$ cat config.mk
export PLATFORM = ihp-sg13g2
export DESIGN_NAME = hazard_ctrl
export DESIGN_NICKNAME = d
export VERILOG_FILES = /design/src/rtl/hazard_ctrl.sv
export SDC_FILE = /design/constraint.sdc
export NUM_CORES = 1
export LEC_CHECK = 0
export BUFFER_PORTS_ARGS = -buffer_cell sg13g2_buf_1
export CAP_MARGIN = 10
export CELL_PAD_IN_SITES_DETAIL_PLACEMENT = 0
export CELL_PAD_IN_SITES_GLOBAL_PLACEMENT = 1
export CORE_MARGIN = 25
export CORE_UTILIZATION = 40
export DETAILED_ROUTE_END_ITERATION = 10
export PLACE_DENSITY = 0.8
export SETUP_SLACK_MARGIN = 0.02
export SLEW_MARGIN = 40
export SYNTH_ARGS = -nofsm -noshare
export SYNTH_HDL_FRONTEND = slang
export SYNTH_SLANG_ARGS = --single-unit
$ cat constraint.sdc
create_clock -name clk -period 1.3 [get_ports clk]
set_input_delay 0.065 -clock clk [delete_from_list [all_inputs] [get_ports clk]]
set_output_delay 0.065 -clock clk [all_outputs]
set_load 0.01 [all_outputs]
$ cat src/rtl/hazard_ctrl.sv
`default_nettype none
// +--------------------------------------------------------------------------+
// | Module      : hazard_ctrl                                                |
// | Description : Stall / flush generator for the five-stage pipeline.       |
// |               Keeps shadow copies of the rd tags in flight in EX and MEM,|
// |               detects dependencies that forwarding cannot cover, holds   |
// |               PC and IF/ID, bubbles ID/EX, squashes wrong-path fetches   |
// |               and counts stall and flush cycles (saturating).            |
// | Ports       : clk, rst_n (async, active low)                             |
// |               ifid_rs1addr/rs2addr/rs1used/rs2used/isbranch : ID sources |
// |               id_rdaddr/id_rdwren/id_memread : ID destination info       |
// |               br_redirect : taken branch/jump resolved in ID             |
// |               freeze      : whole pipeline held by memory wait           |
// |               pc_en, ifid_en, idex_bubble, ifid_flush : pipeline control |
// |               stall_cnt, flush_cnt : saturating event counters           |
// | Revision    : 1.0 - initial release                                      |
// +--------------------------------------------------------------------------+
module hazard_ctrl #(
   parameter int CNT_W = 32
) (
   input  logic             clk,
   input  logic             rst_n,
   input  logic [4:0]       ifid_rs1addr,
   input  logic [4:0]       ifid_rs2addr,
   input  logic             ifid_rs1used,
   input  logic             ifid_rs2used,
   input  logic             ifid_isbranch,
   input  logic [4:0]       id_rdaddr,
   input  logic             id_rdwren,
   input  logic             id_memread,
   input  logic             br_redirect,
   input  logic             freeze,
   output logic             pc_en,
   output logic             ifid_en,
   output logic             idex_bubble,
   output logic             ifid_flush,
   output logic [CNT_W-1:0] stall_cnt,
   output logic [CNT_W-1:0] flush_cnt
);

   localparam logic [CNT_W-1:0] c_cnt_one = {{(CNT_W-1){1'b0}}, 1'b1};
   localparam logic [CNT_W-1:0] c_cnt_max = {CNT_W{1'b1}};

   // Shadow copies of the ID/EX and EX/MEM destination tags
   logic [4:0]       ex_rd_q,   ex_rd_d;
   logic             ex_wren_q, ex_wren_d;
   logic             ex_load_q, ex_load_d;
   logic [4:0]       mem_rd_q,   mem_rd_d;
   logic             mem_wren_q, mem_wren_d;
   logic             mem_load_q, mem_load_d;
   logic [CNT_W-1:0] stall_cnt_q, stall_cnt_d;
   logic [CNT_W-1:0] flush_cnt_q, flush_cnt_d;

   logic w_rs1_hit_ex, w_rs2_hit_ex, w_rs1_hit_mem, w_rs2_hit_mem;
   logic w_load_use, w_br_stall, w_stall;

   always_comb begin
      w_rs1_hit_ex  = ifid_rs1used & ex_wren_q  & (ifid_rs1addr == ex_rd_q);
      w_rs2_hit_ex  = ifid_rs2used & ex_wren_q  & (ifid_rs2addr == ex_rd_q);
      w_rs1_hit_mem = ifid_rs1used & mem_wren_q & (ifid_rs1addr == mem_rd_q);
      w_rs2_hit_mem = ifid_rs2used & mem_wren_q & (ifid_rs2addr == mem_rd_q);
      w_load_use    = (w_rs1_hit_ex | w_rs2_hit_ex) & ex_load_q;
      // Branch operands are compared in ID, so a load result in MEM is
      // still too late; an ALU result in EX/MEM is forwarded.
      w_br_stall    = ifid_isbranch &
                      (((w_rs1_hit_ex  | w_rs2_hit_ex)  & ex_load_q) |
                       ((w_rs1_hit_mem | w_rs2_hit_mem) & mem_load_q));
      w_stall       = w_load_use | w_br_stall;
   end

   // Pipeline control outputs
   always_comb begin
      pc_en       = 1'b0;
      ifid_en     = 1'b0;
      idex_bubble = 1'b0;
      ifid_flush  = 1'b0;
      if (!freeze) begin
         pc_en       = ~w_stall;
         ifid_en     = ~w_stall;
         idex_bubble = w_stall;
         // A redirect seen during a stall uses stale operands; ID will
         // re-present it once the stall clears.
         ifid_flush  = br_redirect & ~w_stall;
      end
   end

   // Next-state for shadows and counters
   always_comb begin
      ex_rd_d     = ex_rd_q;
      ex_wren_d   = ex_wren_q;
      ex_load_d   = ex_load_q;
      mem_rd_d    = mem_rd_q;
      mem_wren_d  = mem_wren_q;
      mem_load_d  = mem_load_q;
      stall_cnt_d = stall_cnt_q;
      flush_cnt_d = flush_cnt_q;
      if (!freeze) begin
         mem_rd_d   = ex_rd_q;
         mem_wren_d = ex_wren_q;
         mem_load_d = ex_load_q;
         if (w_stall) begin
            ex_rd_d   = 5'd0;
            ex_wren_d = 1'b0;
            ex_load_d = 1'b0;
         end else begin
            ex_rd_d   = id_rdaddr;
            // x0 writes are discarded so they can never create a hazard
            ex_wren_d = id_rdwren & (id_rdaddr != 5'd0);
            ex_load_d = id_memread;
         end
         if (w_stall && (stall_cnt_q != c_cnt_max)) begin
            stall_cnt_d = stall_cnt_q + c_cnt_one;
         end
      end
      if (ifid_flush && (flush_cnt_q != c_cnt_max)) begin
         flush_cnt_d = flush_cnt_q + c_cnt_one;
      end
   end

   always_ff @(posedge clk or negedge rst_n) begin
      if (!rst_n) begin
         ex_rd_q     <= 5'd0;
         ex_wren_q   <= 1'b0;
         ex_load_q   <= 1'b0;
         mem_rd_q    <= 5'd0;
         mem_wren_q  <= 1'b0;
         mem_load_q  <= 1'b0;
         stall_cnt_q <= '0;
         flush_cnt_q <= '0;
      end else begin
         ex_rd_q     <= ex_rd_d;
         ex_wren_q   <= ex_wren_d;
         ex_load_q   <= ex_load_d;
         mem_rd_q    <= mem_rd_d;
         mem_wren_q  <= mem_wren_d;
         mem_load_q  <= mem_load_d;
         stall_cnt_q <= stall_cnt_d;
         flush_cnt_q <= flush_cnt_d;
      end
   end

   assign stall_cnt = stall_cnt_q;
   assign flush_cnt = flush_cnt_q;

endmodule
`default_nettype wire

$ cat ihp-sg13g2_excerpts/config.mk
# From ihp-sg13g2/config.mk (excerpt)
# A value set with ?= is a default, which the design's own settings replace.
export DONT_USE_CELLS += \
sg13g2_lgcp_1 \
sg13g2_sighold \
sg13g2_slgcp_1 \
sg13g2_dfrbp_2
export IO_PLACER_V ?= Metal2
export IO_PLACER_H ?= Metal3
export MIN_ROUTING_LAYER    ?= Metal2
export MAX_ROUTING_LAYER    ?= Metal5
$ cat ihp-sg13g2_excerpts/tech.lef
# From ihp-sg13g2/lef/sg13g2_tech.lef (excerpt)
LAYER Metal2
  TYPE ROUTING ;
  DIRECTION VERTICAL ;
  PITCH 0.48 ;
  WIDTH 0.20 ;
END Metal2
LAYER Metal3
  TYPE ROUTING ;
  DIRECTION HORIZONTAL ;
  PITCH 0.42 ;
  WIDTH 0.20 ;
END Metal3
LAYER Metal4
  TYPE ROUTING ;
  DIRECTION VERTICAL ;
  PITCH 0.48 ;
  WIDTH 0.20 ;
END Metal4
LAYER Metal5
  TYPE ROUTING ;
  DIRECTION HORIZONTAL ;
  PITCH 0.42 ;
  WIDTH 0.20 ;
END Metal5
# From ihp-sg13g2/lef/sg13g2_stdcell.lef (excerpt)
SITE CoreSite
  CLASS CORE ;
  SIZE 0.48 BY 3.78 ;
END CoreSite
$ cat ihp-sg13g2_excerpts/setRC.tcl
# From ihp-sg13g2/setRC.tcl (excerpt)
# kohm/um and pF/um, for estimates until the routed wires are extracted.
set_layer_rc -layer Metal2 -resistance 2.53519E-03 -capacitance 1.69121E-04
set_layer_rc -layer Metal3 -resistance 1.54329E-03 -capacitance 1.82832E-04
set_layer_rc -layer Metal4 -resistance 6.31424E-04 -capacitance 1.66454E-04
set_layer_rc -layer Metal5 -resistance 6.84051E-04 -capacitance 8.57431E-05
set_wire_rc -signal -resistance 2.07259E-03 -capacitance 1.73072E-04
set_wire_rc -clock -resistance 2.48603E-03 -capacitance 1.44812E-04
$ cat ihp-sg13g2_excerpts/cells.lib
/* An excerpt, not the whole library; the values are those that the flow read. It holds, for a
   selection of cell families, the type with the most total area after synthesis of run 1. It also
   covers part of the worst setup path after layout of run 1. Delay tables are given for some arcs
   of that path. Of an arc's conditions, only those that set its delay on the path are kept. The
   other tables are samples, cut to their first index points. Everything else is left out. */
/* ihp-sg13g2/lib/sg13g2_stdcell_typ_1p20V_25C.lib */
library (sg13g2_stdcell_typ_1p20V_25C) {
  delay_model : table_lookup;
  capacitive_load_unit (1,pf);
  leakage_power_unit : "1pW";
  time_unit : "1ns";
  voltage_unit : "1V";
  input_threshold_pct_fall : 50;
  input_threshold_pct_rise : 50;
  nom_temperature : 25;
  nom_voltage : 1.2;
  output_threshold_pct_fall : 50;
  output_threshold_pct_rise : 50;
  slew_lower_threshold_pct_fall : 20;
  slew_lower_threshold_pct_rise : 20;
  slew_upper_threshold_pct_fall : 80;
  slew_upper_threshold_pct_rise : 80;
  operating_conditions (sg13g2_stdcell_typ_1p20V_25C) {
    process : 1;
    temperature : 25;
    voltage : 1.2;
  }
  lu_table_template (TIMING_DELAY_7x7ds1) {
    variable_1 : input_net_transition;
    variable_2 : total_output_net_capacitance;
  }
  power_lut_template (passive_POWER_7x1ds1) {
    variable_1 : input_transition_time;
  }
  cell (sg13g2_dfrbpq_1) {
    area : 48.9888;
    cell_leakage_power : 510.516;
    pin (Q) {
      direction : "output";
      function : "IQ";
    }
    pin (CLK) {
      direction : "input";
      capacitance : 0.00276968;
      rise_capacitance : 0.00296935;
      fall_capacitance : 0.00253673;
      internal_power () {
        rise_power (passive_POWER_7x1ds1) {
          index_1 ("0.0186, 0.0966, 0.174");
          values ( \
            "0.0110468, 0.0106605, 0.0106869" \
          );
        }
      }
    }
    pin (D) {
      direction : "input";
      capacitance : 0.00141962;
      rise_capacitance : 0.00140953;
      fall_capacitance : 0.00142972;
    }
    pin (RESET_B) {
      direction : "input";
      capacitance : 0.00508666;
      rise_capacitance : 0.00509659;
      fall_capacitance : 0.00507838;
    }
    ff (IQ,IQN) {
      clear : "RESET_B'";
      clocked_on : "CLK";
      next_state : "D";
    }
  }
  cell (sg13g2_mux2_1) {
    area : 18.144;
    cell_leakage_power : 246.339;
    pin (X) {
      direction : "output";
      function : "(!S*A0)+(S*A1)";
    }
    pin (A0) {
      direction : "input";
      capacitance : 0.00278055;
      rise_capacitance : 0.00282301;
      fall_capacitance : 0.00273808;
    }
    pin (A1) {
      direction : "input";
      capacitance : 0.00288461;
      rise_capacitance : 0.0029269;
      fall_capacitance : 0.00284232;
    }
    pin (S) {
      direction : "input";
      capacitance : 0.00505031;
      rise_capacitance : 0.00509659;
      fall_capacitance : 0.00500403;
    }
  }
  cell (sg13g2_nand4_1) {
    area : 10.8864;
    cell_leakage_power : 91.5718;
    pin (Y) {
      direction : "output";
      function : "!(A*B*C*D)";
    }
    pin (A) {
      direction : "input";
      capacitance : 0.00287103;
      rise_capacitance : 0.00290247;
      fall_capacitance : 0.00283958;
    }
    pin (B) {
      direction : "input";
      capacitance : 0.00301034;
      rise_capacitance : 0.00310698;
      fall_capacitance : 0.00291369;
    }
    pin (C) {
      direction : "input";
      capacitance : 0.00302907;
      rise_capacitance : 0.00313842;
      fall_capacitance : 0.00291972;
    }
    pin (D) {
      direction : "input";
      capacitance : 0.00299934;
      rise_capacitance : 0.00312127;
      fall_capacitance : 0.00287742;
    }
  }
  cell (sg13g2_nor4_2) {
    area : 21.7728;
    pin (Y) {
      direction : "output";
      function : "!(A+B+C+D)";
      timing () {
        related_pin : "A";
        timing_sense : negative_unate;
        timing_type : combinational;
        cell_rise (TIMING_DELAY_7x7ds1) {
          index_1 ("0.0186, 0.0966, 0.174, 0.3294, 0.6408, 1.263, 2.5074");
          index_2 ("0.001, 0.0468, 0.078, 0.1296, 0.216, 0.36, 0.6");
          values ( \
            "0.111204, 0.386114, 0.570494, 0.875226, 1.38517, 2.23498, 3.65122", \
            "0.13666, 0.41212, 0.597162, 0.9026, 1.41326, 2.26325, 3.67965", \
            "0.153314, 0.431654, 0.616906, 0.92241, 1.43355, 2.28362, 3.69974", \
            "0.175937, 0.465974, 0.651832, 0.95763, 1.47227, 2.31937, 3.73643", \
            "0.202236, 0.523651, 0.715443, 1.02435, 1.53574, 2.3867, 3.80406", \
            "0.226634, 0.61119, 0.819002, 1.14323, 1.66535, 2.51877, 3.93516", \
            "0.251214, 0.738489, 0.981652, 1.3404, 1.89618, 2.77534, 4.20275" \
          );
        }
      }
    }
    pin (A) {
      direction : "input";
      capacitance : 0.00575888;
      rise_capacitance : 0.00569235;
      fall_capacitance : 0.0058254;
    }
    pin (B) {
      direction : "input";
      capacitance : 0.00571716;
      rise_capacitance : 0.00569981;
      fall_capacitance : 0.0057345;
    }
    pin (C) {
      direction : "input";
      capacitance : 0.00567206;
      rise_capacitance : 0.00570015;
      fall_capacitance : 0.00564397;
    }
    pin (D) {
      direction : "input";
      capacitance : 0.00553397;
      rise_capacitance : 0.00571868;
      fall_capacitance : 0.00534926;
    }
  }
  cell (sg13g2_xnor2_1) {
    area : 14.5152;
    cell_leakage_power : 194.767;
    pin (Y) {
      direction : "output";
      function : "!(A^B)";
      timing () {
        related_pin : "B";
        timing_sense : positive_unate;
        timing_type : combinational;
        when : "A";
        cell_fall (TIMING_DELAY_7x7ds1) {
          index_1 ("0.0186, 0.0966, 0.174, 0.3294, 0.6408, 1.263, 2.5074");
          index_2 ("0.001, 0.0234, 0.039, 0.0648, 0.108, 0.18, 0.3");
          values ( \
            "0.0719399, 0.16319, 0.226812, 0.332832, 0.510714, 0.807499, 1.30246", \
            "0.103958, 0.197621, 0.261463, 0.36738, 0.544958, 0.841922, 1.3369", \
            "0.124748, 0.219568, 0.283388, 0.389361, 0.566959, 0.863857, 1.35867", \
            "0.154555, 0.252014, 0.315671, 0.421833, 0.598694, 0.895938, 1.39053", \
            "0.19492, 0.296388, 0.360298, 0.466335, 0.643191, 0.939194, 1.43381", \
            "0.244924, 0.354675, 0.419307, 0.524735, 0.701758, 0.997893, 1.49123", \
            "0.304219, 0.432399, 0.497355, 0.60497, 0.782212, 1.07803, 1.5721" \
          );
        }
      }
    }
    pin (A) {
      direction : "input";
      capacitance : 0.00562179;
      rise_capacitance : 0.00565498;
      fall_capacitance : 0.0055886;
    }
    pin (B) {
      direction : "input";
      capacitance : 0.00508831;
      rise_capacitance : 0.00510961;
      fall_capacitance : 0.00506701;
    }
  }
}
Word-level counts from Yosys, hierarchy flattened
Cells that the tools add are included.
{"block": "totals", "reg_bits": 78, "wordCells": 45, "output_inout_bits": 68}
{"block": "classes", "n_mux": 6, "eq_ne": 6, "addsub": 2, "reduce_logical": 4, "bitwise": 19}
{"op": "32-bit by 1-bit adder with 32-bit output (second input constant)", "count": 2}
{"op": "32-bit inequality test (second input constant)", "count": 2}
{"op": "5-bit == test", "count": 4}
{"op": "1-bit AND", "count": 13}
{"op": "1-bit two-way mux", "count": 5}
{"op": "5-bit two-way mux", "count": 1}
{"op": "5-bit nonzero test", "count": 1}
{"op": "1-bit OR", "count": 4}
{"op": "1-bit logical AND", "count": 2}
{"op": "1-bit inverter", "count": 2}
{"op": "2-bit AND reduction", "count": 1}

Logic depth before layout (Yosys ltp)
Gate-level depths: netlist of run 1.
{"block": "depth", "depth_word": 11, "ltp_mapped": 9}

Worst setup path after synthesis of run 1
Ideal clock, no wire load.
{"block": "synth_path", "kind": "register -> register", "startpoint": "register stall_cnt_q[9], in the netlist stall_cnt[9]", "endpoint": "register stall_cnt_q[20], in the netlist stall_cnt[20]", "path_slack_ns": -0.107, "required_time_ns": 1.173, "t_arrival_ns": 1.280, "period_less_slack_ns": 1.407, "path_stages_with_launch": 10, "n_path_buf": 3, "path_cell_list": "dfrbpq_1 > nand4_1 > nor4_2 > and4_1 > buf_4 > a221oi_1 > buf_4 > buf_8 > nand3_1 > xnor2_1"}
{"block": "synth_via", "elab_chain_cells": 3, "elab_cells_between_ends": 4, "cone_classes": "add/sub (1); eq/ne (1); reduce/logical (2)"}
{"item": "from (decl)", "line": "51", "rtl": "logic [CNT_W-1:0] stall_cnt_q, stall_cnt_d;"}
{"item": "from (signal assigned)", "line": "137", "rtl": "stall_cnt_q <= stall_cnt_d;"}
{"item": "branches (longest 3 deep; another with 32-bit by 1-bit adder with 32-bit output)"}
Several ways; the timed one is not identified.
A chain may end at the register's enable or synchronous reset.

Worst setup path in the final report of run 1
{"block": "layout_path", "startpoint": "register ex_rd_q[4]", "endpoint": "register stall_cnt_q[9], in the netlist stall_cnt[9]"}
{"block": "layout_via", "elab_chain_cells": 9, "elab_cells_between_ends": 11, "cone_classes": "eq/ne (2); bitwise (7); reduce/logical (2)"}
{"item": "from (decl)", "line": "45", "rtl": "logic [4:0] ex_rd_q, ex_rd_d;"}
{"item": "from (signal assigned)", "line": "131", "rtl": "ex_rd_q <= ex_rd_d;"}
{"item": "5-bit == test (on tied branches)", "line": "58, 59"}
{"item": "1-bit AND (on tied branches)", "line": "58, 59"}
{"item": "1-bit OR (*)", "line": "62, 66"}
{"item": "1-bit AND (*)", "line": "62, 66"}
{"item": "1-bit OR", "line": "66", "rtl": "(((w_rs1_hit_ex | w_rs2_hit_ex) & ex_load_q) |"}
{"item": "1-bit AND", "line": "65", "rtl": "w_br_stall = ifid_isbranch &"}
{"item": "1-bit OR (*)", "line": "68", "rtl": "w_stall = w_load_use | w_br_stall;"}
{"item": "1-bit logical AND (*)", "line": "111", "rtl": "if (w_stall && (stall_cnt_q != c_cnt_max)) begin"}
{"item": "2-bit AND reduction (no line) (*)"}
Mark *: on every way between the ends. The rest lies on a longest branch, timed or not.

Cells and area after synthesis of run 1, for the excerpt's cell types
{"lib_cell": "dfrbpq_1", "count": 78, "area_um2": 3821.1}
{"lib_cell": "xnor2_1", "count": 49, "area_um2": 711.2}
{"lib_cell": "nand4_1", "count": 25, "area_um2": 272.2}
{"lib_cell": "mux2_1", "count": 11, "area_um2": 199.6}
{"lib_cell": "nor4_2", "count": 3, "area_um2": 65.3}
{"lib_cell": "types not in the excerpt (26)", "count": 193, "area_um2": 1981.2}
{"lib_cell": "total", "count": 359, "area_um2": 7050.7}

Worst setup path after layout of run 1, arc by arc
Extracted parasitics: loads include the wires, and delays are computed at the effective capacitance, not at the whole load.
{"block": "layout_launch", "kind": "register -> register", "launch_clock_arrival_ns": 0.3343}
{"lib_cell": "dfrbpq_2", "pins": "CLK->Q", "edges": "rise->fall", "wire_delay_in_ns": 0.0000, "input_transition_ns": 0.0356, "load_pF": 0.0243, "arc_delay_ns": 0.2066}
{"lib_cell": "xor2_1", "pins": "B->X", "edges": "fall->fall", "wire_delay_in_ns": 0.0003, "input_transition_ns": 0.0497, "load_pF": 0.0100, "arc_delay_ns": 0.1182}
{"lib_cell": "nor4_2", "pins": "A->Y", "edges": "fall->rise", "wire_delay_in_ns": 0.0002, "input_transition_ns": 0.0807, "load_pF": 0.0049, "arc_delay_ns": 0.1551}
{"lib_cell": "a22oi_1", "pins": "A2->Y", "edges": "rise->fall", "wire_delay_in_ns": 0.0000, "input_transition_ns": 0.1071, "load_pF": 0.0092, "arc_delay_ns": 0.1195}
{"lib_cell": "a221oi_1", "pins": "A2->Y", "edges": "fall->rise", "wire_delay_in_ns": 0.0001, "input_transition_ns": 0.0844, "load_pF": 0.0120, "arc_delay_ns": 0.2425}
{"lib_cell": "buf_8", "pins": "A->X", "edges": "rise->rise", "wire_delay_in_ns": 0.0002, "input_transition_ns": 0.2097, "load_pF": 0.0659, "arc_delay_ns": 0.1528}
{"lib_cell": "buf_1", "pins": "A->X", "edges": "rise->rise", "wire_delay_in_ns": 0.0013, "input_transition_ns": 0.0512, "load_pF": 0.0126, "arc_delay_ns": 0.0976}
{"lib_cell": "buf_8", "pins": "A->X", "edges": "rise->rise", "wire_delay_in_ns": 0.0002, "input_transition_ns": 0.0599, "load_pF": 0.0121, "arc_delay_ns": 0.0803}
{"lib_cell": "nand3_1", "pins": "A->Y", "edges": "rise->fall", "wire_delay_in_ns": 0.0001, "input_transition_ns": 0.0215, "load_pF": 0.0066, "arc_delay_ns": 0.0789}
{"lib_cell": "xnor2_1", "pins": "B->Y", "edges": "fall->fall", "wire_delay_in_ns": 0.0001, "input_transition_ns": 0.0807, "load_pF": 0.0027, "arc_delay_ns": 0.1046}
{"block": "layout_path_end", "t_arrival_ns": 1.6928, "required_time_ns": 1.5144, "path_slack_ns": -0.1784}

==> results of run 1 <==
-- timing repair --
| action | 4_1_cts | 5_1_grt |
|---|---|---|
| gates resized for setup | 37 | 23 |
| endpoints found under the hold margin | 7 | 0 |
| pin swaps | 34 | 24 |
| setup endpoints to repair | 66 | 75 |
| setup buffers | 13 | 11 |
| hold buffers | 7 | 0 |
-- per-layer routing --
layer | wire length, um | share of wire (%) | vias up
Metal3 | 6890 | 44 | 29
Metal1 | - | - | 1798
Metal4 | 106 | 0.68 | 0
Metal2 | 8600 | 55 | 1559
Metal5 | 0 | 0 | -
-- flip-flops by register name, indices dropped and copies added, names as in the netlist --
| signal | cells |
|---|---|
| ex_wren_q | 1 |
| ex_rd_q | 5 |
| mem_wren_q | 1 |
| flush_cnt | 32 |
| mem_load_q | 1 |
| ex_load_q | 1 |
| stall_cnt | 32 |
| mem_rd_q | 5 |
-- cells by family (layout without fill, tap and decap cells) --
family	Yosys count	count (layout)	synth area share [%]
and+or+nand+nor	146	146	21.2
xor gates and xnor gates	78	78	16.1
DFF	78	78	54.2
buffers and inverters	31	279	3.50
AOI/OAI and AO/OA	15	15	2.24
muxes	11	11	2.83
-- cells in the mapped netlist --
| cell | count | area share, % |
|---|---|---|
| inv_1 | 17 | 1.3 |
| nand3b_1 | 2 | 0.36 |
| nand2_1 | 26 | 2.7 |
| buf_4 | 4 | 0.82 |
| o21ai_1 | 8 | 1.0 |
| nand3_1 | 20 | 2.6 |
| buf_2 | 4 | 0.51 |
| or2_1 | 3 | 0.39 |
| or4_1 | 1 | 0.21 |
| nor3_2 | 5 | 1.2 |
| nor3_1 | 9 | 1.2 |
| buf_1 | 5 | 0.51 |
| and4_1 | 13 | 2.7 |
| nor4_1 | 7 | 1.1 |
| a21o_1 | 2 | 0.36 |
| or3_1 | 1 | 0.18 |
| a21oi_1 | 1 | 0.13 |
| and3_1 | 4 | 0.72 |
| mux2_1 | 11 | 2.8 |
| dfrbpq_1 | 78 | 54 |
| xor2_1 | 29 | 6.0 |
| a22oi_1 | 2 | 0.31 |
| xnor2_1 | 49 | 10 |
| nand2b_1 | 3 | 0.39 |
| buf_8 | 1 | 0.33 |
| nor2_1 | 11 | 1.1 |
| nand2_2 | 1 | 0.15 |
| and2_1 | 12 | 1.5 |
| a221oi_1 | 2 | 0.41 |
| nor4_2 | 3 | 0.93 |
| nand4_1 | 25 | 3.9 |
-- through the flow --
step	total power, uW	area [um^2]	utilization [%]	setup TNS, ns	setup slack [ns]
finish	5710	9740	57.4	-5.37	-0.178
detailed placement	4000	8610	50.8	-4.75	-0.166
global placement	3980	8610	50.8	-3.92	-0.127
CTS	5710	9490	56.0	-4.63	-0.142
global route	5910	9740	57.4	-11.79	-0.278
floorplan	3740	7130	-	-0.666	-0.0565
-- worst paths after layout --
path | start | to | slack, ns | depth (start not counted)
setup reg to reg | ex_rd_q[4] | stall_cnt[9] | -0.18 | 9
hold reg to reg | stall_cnt[28] | stall_cnt[28] | 0.30 | 1
max in group asynchronous | rst_n | flush_cnt[3] | 0.81 | 3
min in group clk | freeze | ex_rd_q[0] | 0.08 | 4
setup / recovery | ex_rd_q[4] | stall_cnt[9] | -0.18 | 9
hold / removal | rst_n | stall_cnt[3] | 0.05 | 1
-- layout make-up --
class                   count  area (um^2)  share of cell area [%]
multi-input cells         250         3180                    32.7
clock inverters             2         10.9                   0.112
repair buffers            233         2120                    21.7
clock buffers              27          464                    4.77
flip-flops and latches     78         3870                    39.7
inverters                  17         98.0                    1.01
-- power by group --
group | switching [uW] | internal (uW) | total [uW]
registers | 55.9 | 3430 | 3490
clock network | 652 | 1020 | 1670
logic | 289 | 260 | 549
-- critical path: stages, from the launching register on --
cell and delay [ns]:
dfrbpq_2 0.21, xor2_1 0.12, nor4_2 0.16, a22oi_1 0.12, a221oi_1 0.24, buf_8 0.15, buf_1 0.10, buf_8 0.08
nand3_1 0.08, xnor2_1 0.10
==> flow_metrics.env, run 1 <==
export IMPL_outcome="finished with violations"
export IMPL_violations="fanout limit, setup timing"
export IMPL_required_ns=1.51
export IMPL_synth_cells=359
export IMPL_cts_inserted_buffers=17
export IMPL_hpwl_um=12000
export IMPL_io_pins=92
export IMPL_cts_sinks=78
export IMPL_stdcell_count=607
export IMPL_yosysWarnings=1
export IMPL_cts_tree="built"
export IMPL_use_metal3_pct=10.1
export IMPL_finalCritPeriodShare_pct=114
export IMPL_taps=0
export IMPL_critPathKind="reg -> reg"
export IMPL_ys_ff_latch=78
export IMPL_core_area_um2=17000
export IMPL_diodes=0
export IMPL_wl_um=15600
export IMPL_start_util_pct=41.6
export IMPL_cts_path_max_buffers=2
export IMPL_hold_slack_ns=0.0496
export IMPL_syn_area_um2=7050
export IMPL_drc=0
export IMPL_grt_setup_unrepaired="yes"
export IMPL_syn_avg_cell_area_um2=19.6
export IMPL_die_w_um=183
export IMPL_fmax_mhz=676
export IMPL_worstHoldPathType="in -> async"
export IMPL_nFillCells=875
export IMPL_overflow=0
export IMPL_std_cell_rows=34
export IMPL_fanout_violations=1
export IMPL_mappedNetlistNets=383
export IMPL_grt_max_degree=17
export IMPL_final_antenna_net_count=0
export IMPL_track_usage_pct=6.41
export IMPL_final_common_cell="buf_1"
export IMPL_grt_pass1_vias=3621
export IMPL_grt_pass1_wl_um=24200
export IMPL_metal4_usage_pct=0
export IMPL_io_buffer_count=91
export IMPL_vdd_drop_max_uv=9290
export IMPL_final_nets=621
export IMPL_worst_clock_skew_ns=0.00497
export IMPL_worst_slew_pin_slew_ns=0.228
export IMPL_drtIter0Drc=152
export IMPL_routabilityCongestion=0.535
export IMPL_worstPathArrival_ns=1.69
export IMPL_via_per_inst=5.58
export IMPL_root_buffer="buf_4"
export IMPL_use_metal2_pct=16.2
export IMPL_vias=3386
export IMPL_dr_pass1_iters=4
export IMPL_slew_violations=0
export IMPL_total_leakage_power_uw=0.521
export IMPL_ys_types=31
export IMPL_die_area_um2=33400
export IMPL_maxSlewHeadroom_pct=90.9
export IMPL_die_h_um=183
export IMPL_finalSetupViolCount=64
export IMPL_flow_area_growth_from_synthesis_pct=38.1
export IMPL_cp_max_fo=7
export IMPL_drive_gt1_share_pct=19.8
export IMPL_htree_levels=4
export IMPL_startpoint_type="register"
export IMPL_layout_common_cells="buf_1, dfrbpq_1, xnor2_1"
export IMPL_hold_viol=0
export IMPL_path_clk_slew_ns=0.04
export IMPL_period_minus_slack_ns=1.48
export IMPL_wire_per_inst_um=25.7
export IMPL_dp_cells=547
export IMPL_grt_busiest_layer="Metal2"
export IMPL_ys_seq_area_share_pct=54.2
export IMPL_p_per_area_nw_per_um2=586
export IMPL_insertion_delay_ns=0.34
export IMPL_max_cap_viol_count=0
export IMPL_grt_antenna_before_repair=0
export IMPL_crit_path_end_kind="register"
export IMPL_setup_ws_ns=-0.178
No activity file was read; power rests on OpenSTA's default activity.
==> run 2, diff against run 1 <==
CORE_MARGIN = unset   (was 25)
==> run 2 against run 1 <==
Compared with the run above: the run still ends with fanout limit, setup timing unresolved; global-route usage rose by 1.2 points; core utilization barely moved; sequential power barely moved; first-iteration DRC count rose by 26%; wire length fell by 2.4%; cell count rose by 2.3%; via count rose by 0.56%; clock-buffer cell count rose by 3; highest routed layer unchanged.
==> flow_metrics.env, run 2 (same netlist as run 1, synthesis figures left out) <==
export IMPL_outcome="finished with violations"
export IMPL_violations="fanout limit, setup timing"
export IMPL_io_pins=92
export IMPL_die_w_um=168
export IMPL_hold_viol=0
export IMPL_critPathKind="reg -> reg"
export IMPL_final_antenna_net_count=0
export IMPL_core_area_um2=17000
export IMPL_overflow=0
export IMPL_wl_um=15200
export IMPL_cts_path_max_buffers=2
export IMPL_flow_area_growth_from_synthesis_pct=38.7
export IMPL_layout_common_cells="buf_1, dfrbpq_1, xnor2_1"
export IMPL_grt_setup_unrepaired="yes"
export IMPL_crit_path_end_kind="register"
export IMPL_vias=3405
export IMPL_cts_tree="built"
export IMPL_pwr_share_clk_pct=30.0
export IMPL_root_buffer="buf_4"
export IMPL_metal4_usage_pct=0.162
export IMPL_power_total_uw=5780
export IMPL_p_per_area_nw_per_um2=591
export IMPL_insertion_delay_ns=0.34
export IMPL_htree_levels=4
export IMPL_finalCritPeriodShare_pct=118
export IMPL_period_minus_slack_ns=1.53
export IMPL_taps=0
export IMPL_io_buffer_count=91
export IMPL_worstPathArrival_ns=1.74
export IMPL_routabilityCongestion=0.527
export IMPL_die_h_um=168
export IMPL_maxSlewHeadroom_pct=90.5
export IMPL_grt_busiest_layer="Metal2"
export IMPL_start_util_pct=41.4
export IMPL_ff2ff_setup_slack_ns=-0.23
export IMPL_via_per_inst=5.48
export IMPL_intPower_uw=4740
export IMPL_die_area_um2=28100
export IMPL_drive_gt1_share_pct=20.0
export IMPL_fmax_mhz=653
export IMPL_final_common_cell="buf_1"
export IMPL_grt_pass1_vias=3617
export IMPL_switching_share_pct=17.9
export IMPL_hpwl_um=11400
export IMPL_finalSetupViolCount=73
export IMPL_power_frac_seq_pct=60.3
export IMPL_path_clk_slew_ns=0.04
export IMPL_use_metal3_pct=11.0
export IMPL_use_metal2_pct=20.3
export IMPL_slew_violations=0
export IMPL_drtIter0Drc=191
export IMPL_cp_max_fo=8
export IMPL_cts_sinks=78
export IMPL_final_nets=632
export IMPL_required_ns=1.51
export IMPL_grt_max_degree=17
export IMPL_dr_pass1_iters=4
export IMPL_diodes=0
export IMPL_max_cap_viol_count=0
export IMPL_std_cell_rows=34
export IMPL_switching_power_uw=1040
export IMPL_startpoint_type="register"
export IMPL_vdd_drop_max_uv=9580
export IMPL_total_leakage_power_uw=0.510
export IMPL_fanout_violations=1
export IMPL_worst_clock_skew_ns=0.00905
export IMPL_cts_inserted_buffers=17
export IMPL_worst_slew_pin_slew_ns=0.238
export IMPL_p_comb_share_pct=9.6
export IMPL_track_usage_pct=7.59
export IMPL_drc=0
export IMPL_grt_antenna_before_repair=0
export IMPL_final_setup_tns_ns=-10.37
export IMPL_wire_per_inst_um=24.5
export IMPL_setup_ws_ns=-0.231
export IMPL_worstHoldPathType="in -> async"
export IMPL_grt_pass1_wl_um=24400
-- run 2: cell count changes in the layout (fill, tap and decap cells not counted) --
| cell | change |
|---|---|
| buf_1 | +7 |
| buf_2 | +6 |
| buf_16 | -3 |
| buf_8 | +3 |
| dlygate4sd3_1 | +1 |
| nor3_1 | +1 |
| nor3_2 | -1 |
| nor4_1 | +1 |
| nor4_2 | -1 |
-- run 2: final timing paths --
check	cells after the start	start	endpoint
min in group clk	5	br_redirect	flush_cnt[18]
worst min register to register	1	flush_cnt[21]	flush_cnt[21]
worst max-delay path	9	mem_rd_q[3]	stall_cnt[6]
worst min-delay path	2	rst_n	stall_cnt[17]
worst max register to register	9	mem_rd_q[3]	stall_cnt[6]
max in group asynchronous	5	rst_n	flush_cnt[7]
-- run 2: metrics by stage --
step / cells / area [um^2] / hold WS [ns] / setup slack [ns] / util (%)
floorplan: 359 / 7130 / 0.162 / -0.0565 / -
global placement: 551 / 8530 / 0.244 / -0.145 / 50.1
detailed placement: 552 / 8540 / 0.254 / -0.198 / 50.2
CTS: 610 / 9610 / 0.0400 / -0.150 / 56.4
global route: 621 / 9780 / 0.0468 / -0.325 / 57.4
finish: 621 / 9780 / 0.0547 / -0.231 / 57.4
-- run 2: final cells by class --
cell class                 instances  area (um^2)
clock inverter                     2         10.9
clock buffer                      30          486
fill                             929         7250
timing repair buffer             244         2150
sequential                        78         3870
multi-input combinational        250         3160
inverter                          17         98.0
-- run 2: power groups by stage --
| stage | Combinational, uW | Clock (uW) | Sequential, uW |
|---|---|---|---|
| floorplan | 182 | 0 | 3560 |
| global placement | 469 | 0 | 3500 |
| detailed placement | 480 | 0 | 3510 |
| CTS | 540 | 1780 | 3480 |
| global route | 614 | 1900 | 3490 |
| finish | 557 | 1740 | 3490 |
-- run 2: worst max-delay path, stage by stage (launching register included) --
cell and delay, ns:
dfrbpq_2 0.20, xnor2_1 0.10, and4_1 0.19, buf_1 0.09, a22oi_1 0.11, a221oi_1 0.20, buf_4 0.19, buf_8 0.10
nand4_1 0.12, xnor2_1 0.13
-- run 2: repair_timing --
item / 4_1_cts / 5_1_grt
pin swaps: 42 / 23
setup buffers: 19 / 12
hold buffers: 8 / 0
endpoints found under the hold margin: 7 / 0
setup endpoints to repair: 67 / 75
gates resized for setup: 55 / 14
-- run 2: layer usage --
layer	share of wire [%]	vias up	routed length, um
Metal1	-	1820	-
Metal2	57	1511	8640
Metal3	40	74	6110
Metal4	3.1	0	478
Metal5	0	-	0
==> run 3, diff against run 2 <==
BUFFER_PORTS_ARGS = -buffer_cell sg13g2_buf_2   (was -buffer_cell sg13g2_buf_1)
CORE_UTILIZATION = 44   (was 40)
PLACE_DENSITY = 0.84   (was 0.8)
clock period = 1.64 ns   (was 1.3 ns; I/O delays follow)
==> run 3 against run 2 <==
Compared with the run above: the run ends with fanout limit unresolved; clock-buffer cell count fell by 13; first-iteration DRC count decreased by 23%; core utilization decreased by 1.5 points; power down 25%; register-to-register slack better by 0.34 ns; critical path type unchanged.
==> flow_metrics.env, run 3 (same netlist as run 1, synthesis figures left out) <==
export IMPL_path_clk_slew_ns=0.03
export IMPL_p_comb_share_pct=7.4
export IMPL_finalSetupViolCount=0
export IMPL_hpwl_um=10400
export IMPL_switching_share_pct=16.5
export IMPL_taps=0
export IMPL_fmax_mhz=651
export IMPL_critPathKind="reg -> reg"
export IMPL_flow_area_growth_from_synthesis_pct=25.0
export IMPL_grt_antenna_before_repair=0
export IMPL_dr_pass1_iters=4
export IMPL_grt_setup_unrepaired="yes"
export IMPL_cts_tree="built"
export IMPL_overflow=0
export IMPL_drc=0
export IMPL_required_ns=1.85
export IMPL_power_frac_seq_pct=64.4
export IMPL_final_nets=543
export IMPL_die_w_um=162
export IMPL_worst_slew_pin_slew_ns=0.272
export IMPL_htree_levels=4
export IMPL_start_util_pct=44.8
export IMPL_startpoint_type="register"
export IMPL_p_per_area_nw_per_um2=491
export IMPL_dp_cells=474
export IMPL_grt_pass1_vias=3206
export IMPL_switching_power_uw=713
export IMPL_vdd_drop_max_uv=5070
export IMPL_slew_violations=0
export IMPL_core_area_um2=15700
export IMPL_grt_max_degree=17
export IMPL_insertion_delay_ns=0.33
export IMPL_maxSlewHeadroom_pct=89.2
export IMPL_grt_pass1_wl_um=21200
export IMPL_cts_sinks=78
export IMPL_hold_viol=0
export IMPL_hold_slack_ns=0.0934
export IMPL_worstPathArrival_ns=1.75
export IMPL_final_antenna_net_count=0
export IMPL_final_setup_tns_ns=0
export IMPL_io_buffer_count=91
export IMPL_cts_inserted_buffers=17
export IMPL_via_per_inst=5.88
export IMPL_root_buffer="buf_4"
export IMPL_wire_per_inst_um=26.1
export IMPL_routabilityCongestion=0.509
export IMPL_worst_clock_skew_ns=0.00576
export IMPL_pwr_share_clk_pct=28.2
export IMPL_fanout_violations=1
export IMPL_violations="fanout limit"
export IMPL_layout_common_cells="buf_2, dfrbpq_1, xnor2_1"
export IMPL_worstHoldPathType="in -> reg"
export IMPL_diodes=0
export IMPL_nFillCells=859
export IMPL_period_minus_slack_ns=1.54
export IMPL_total_leakage_power_uw=0.485
export IMPL_io_pins=92
export IMPL_die_area_um2=26100
export IMPL_intPower_uw=3610
export IMPL_vias=3054
export IMPL_max_cap_viol_count=0
export IMPL_finalCritPeriodShare_pct=93.6
export IMPL_cp_max_fo=8
export IMPL_die_h_um=162
export IMPL_cts_path_max_buffers=2
export IMPL_drtIter0Drc=147
export IMPL_final_common_cell="buf_2"
export IMPL_track_usage_pct=7.16
export IMPL_crit_path_end_kind="register"
export IMPL_fin_util_pct=56.0
export IMPL_std_cell_rows=33
export IMPL_wl_um=13500
export IMPL_power_total_uw=4320
export IMPL_drive_gt1_share_pct=26.6
export IMPL_outcome="finished with violations"
export IMPL_stdcell_count=519
[run 3: power groups by stage]
stage | logic [uW] | registers, uW | clock network, uW
3_3_place_gp | 298 | 2810 | 0
6_report | 320 | 2780 | 1220
5_1_grt | 354 | 2800 | 1330
2_1_floorplan | 142 | 2810 | 0
4_1_cts | 321 | 2780 | 1250
3_5_place_dp | 304 | 2810 | 0
[run 3: cell type report]
| class | count | area, um^2 | share of cell area, % |
|---|---|---|---|
| clock inverter | 2 | 10.9 | 0.124 |
| multi-input combinational | 250 | 3020 | 34.2 |
| timing repair buffer | 155 | 1470 | 16.7 |
| clock buffer | 17 | 392 | 4.45 |
| inverter | 17 | 92.5 | 1.05 |
| sequential | 78 | 3830 | 43.5 |
[run 3: worst paths after layout]
path	slack, ns	end	startpoint	cells after the start
min	0.09	flush_cnt[1]	br_redirect	4
min in group asynchronous	0.36	stall_cnt[17]	rst_n	2
min reg2reg	0.29	flush_cnt[28]	flush_cnt[28]	1
max reg2reg	0.10	stall_cnt[28]	ex_rd_q[3]	9
max	0.10	stall_cnt[28]	ex_rd_q[3]	9
max in group asynchronous	0.76	flush_cnt[1]	rst_n	4
[run 3: per-layer routing]
layer / routed length (um) / up-vias / global-route usage, %
Metal3: 5720 / 41 / 10.6
Metal2: 7510 / 1388 / 18.7
Metal1: - / 1625 / -
Metal5: 0 / - / 0
Metal4: 310 / 0 / 0.295
[run 3: critical path: stages, from the launching register on]
cell and delay [ns]:
dfrbpq_1 0.21, xor2_1 0.12, nor4_1 0.20, a22oi_1 0.12, a221oi_1 0.23, buf_8 0.14, buf_8 0.08, buf_16 0.07
nand4_1 0.14, xnor2_1 0.12
[run 3: timing repair]
action,in CTS,in global routing
pin swaps,4,6
hold buffers,10,0
gates resized for setup,3,17
hold endpoints to repair,13,0
setup endpoints to repair,10,17
gates cloned,0,0
setup buffers,4,12
[run 3: through the flow]
stage / setup WS, ns / cell area [um^2]
after floorplan: 0.233 / 7050
after global placement: 0.0716 / 8030
after detailed placement: -0.103 / 8040
after CTS: 0.0299 / 8640
after global routing: -0.00283 / 8810
final: 0.104 / 8810
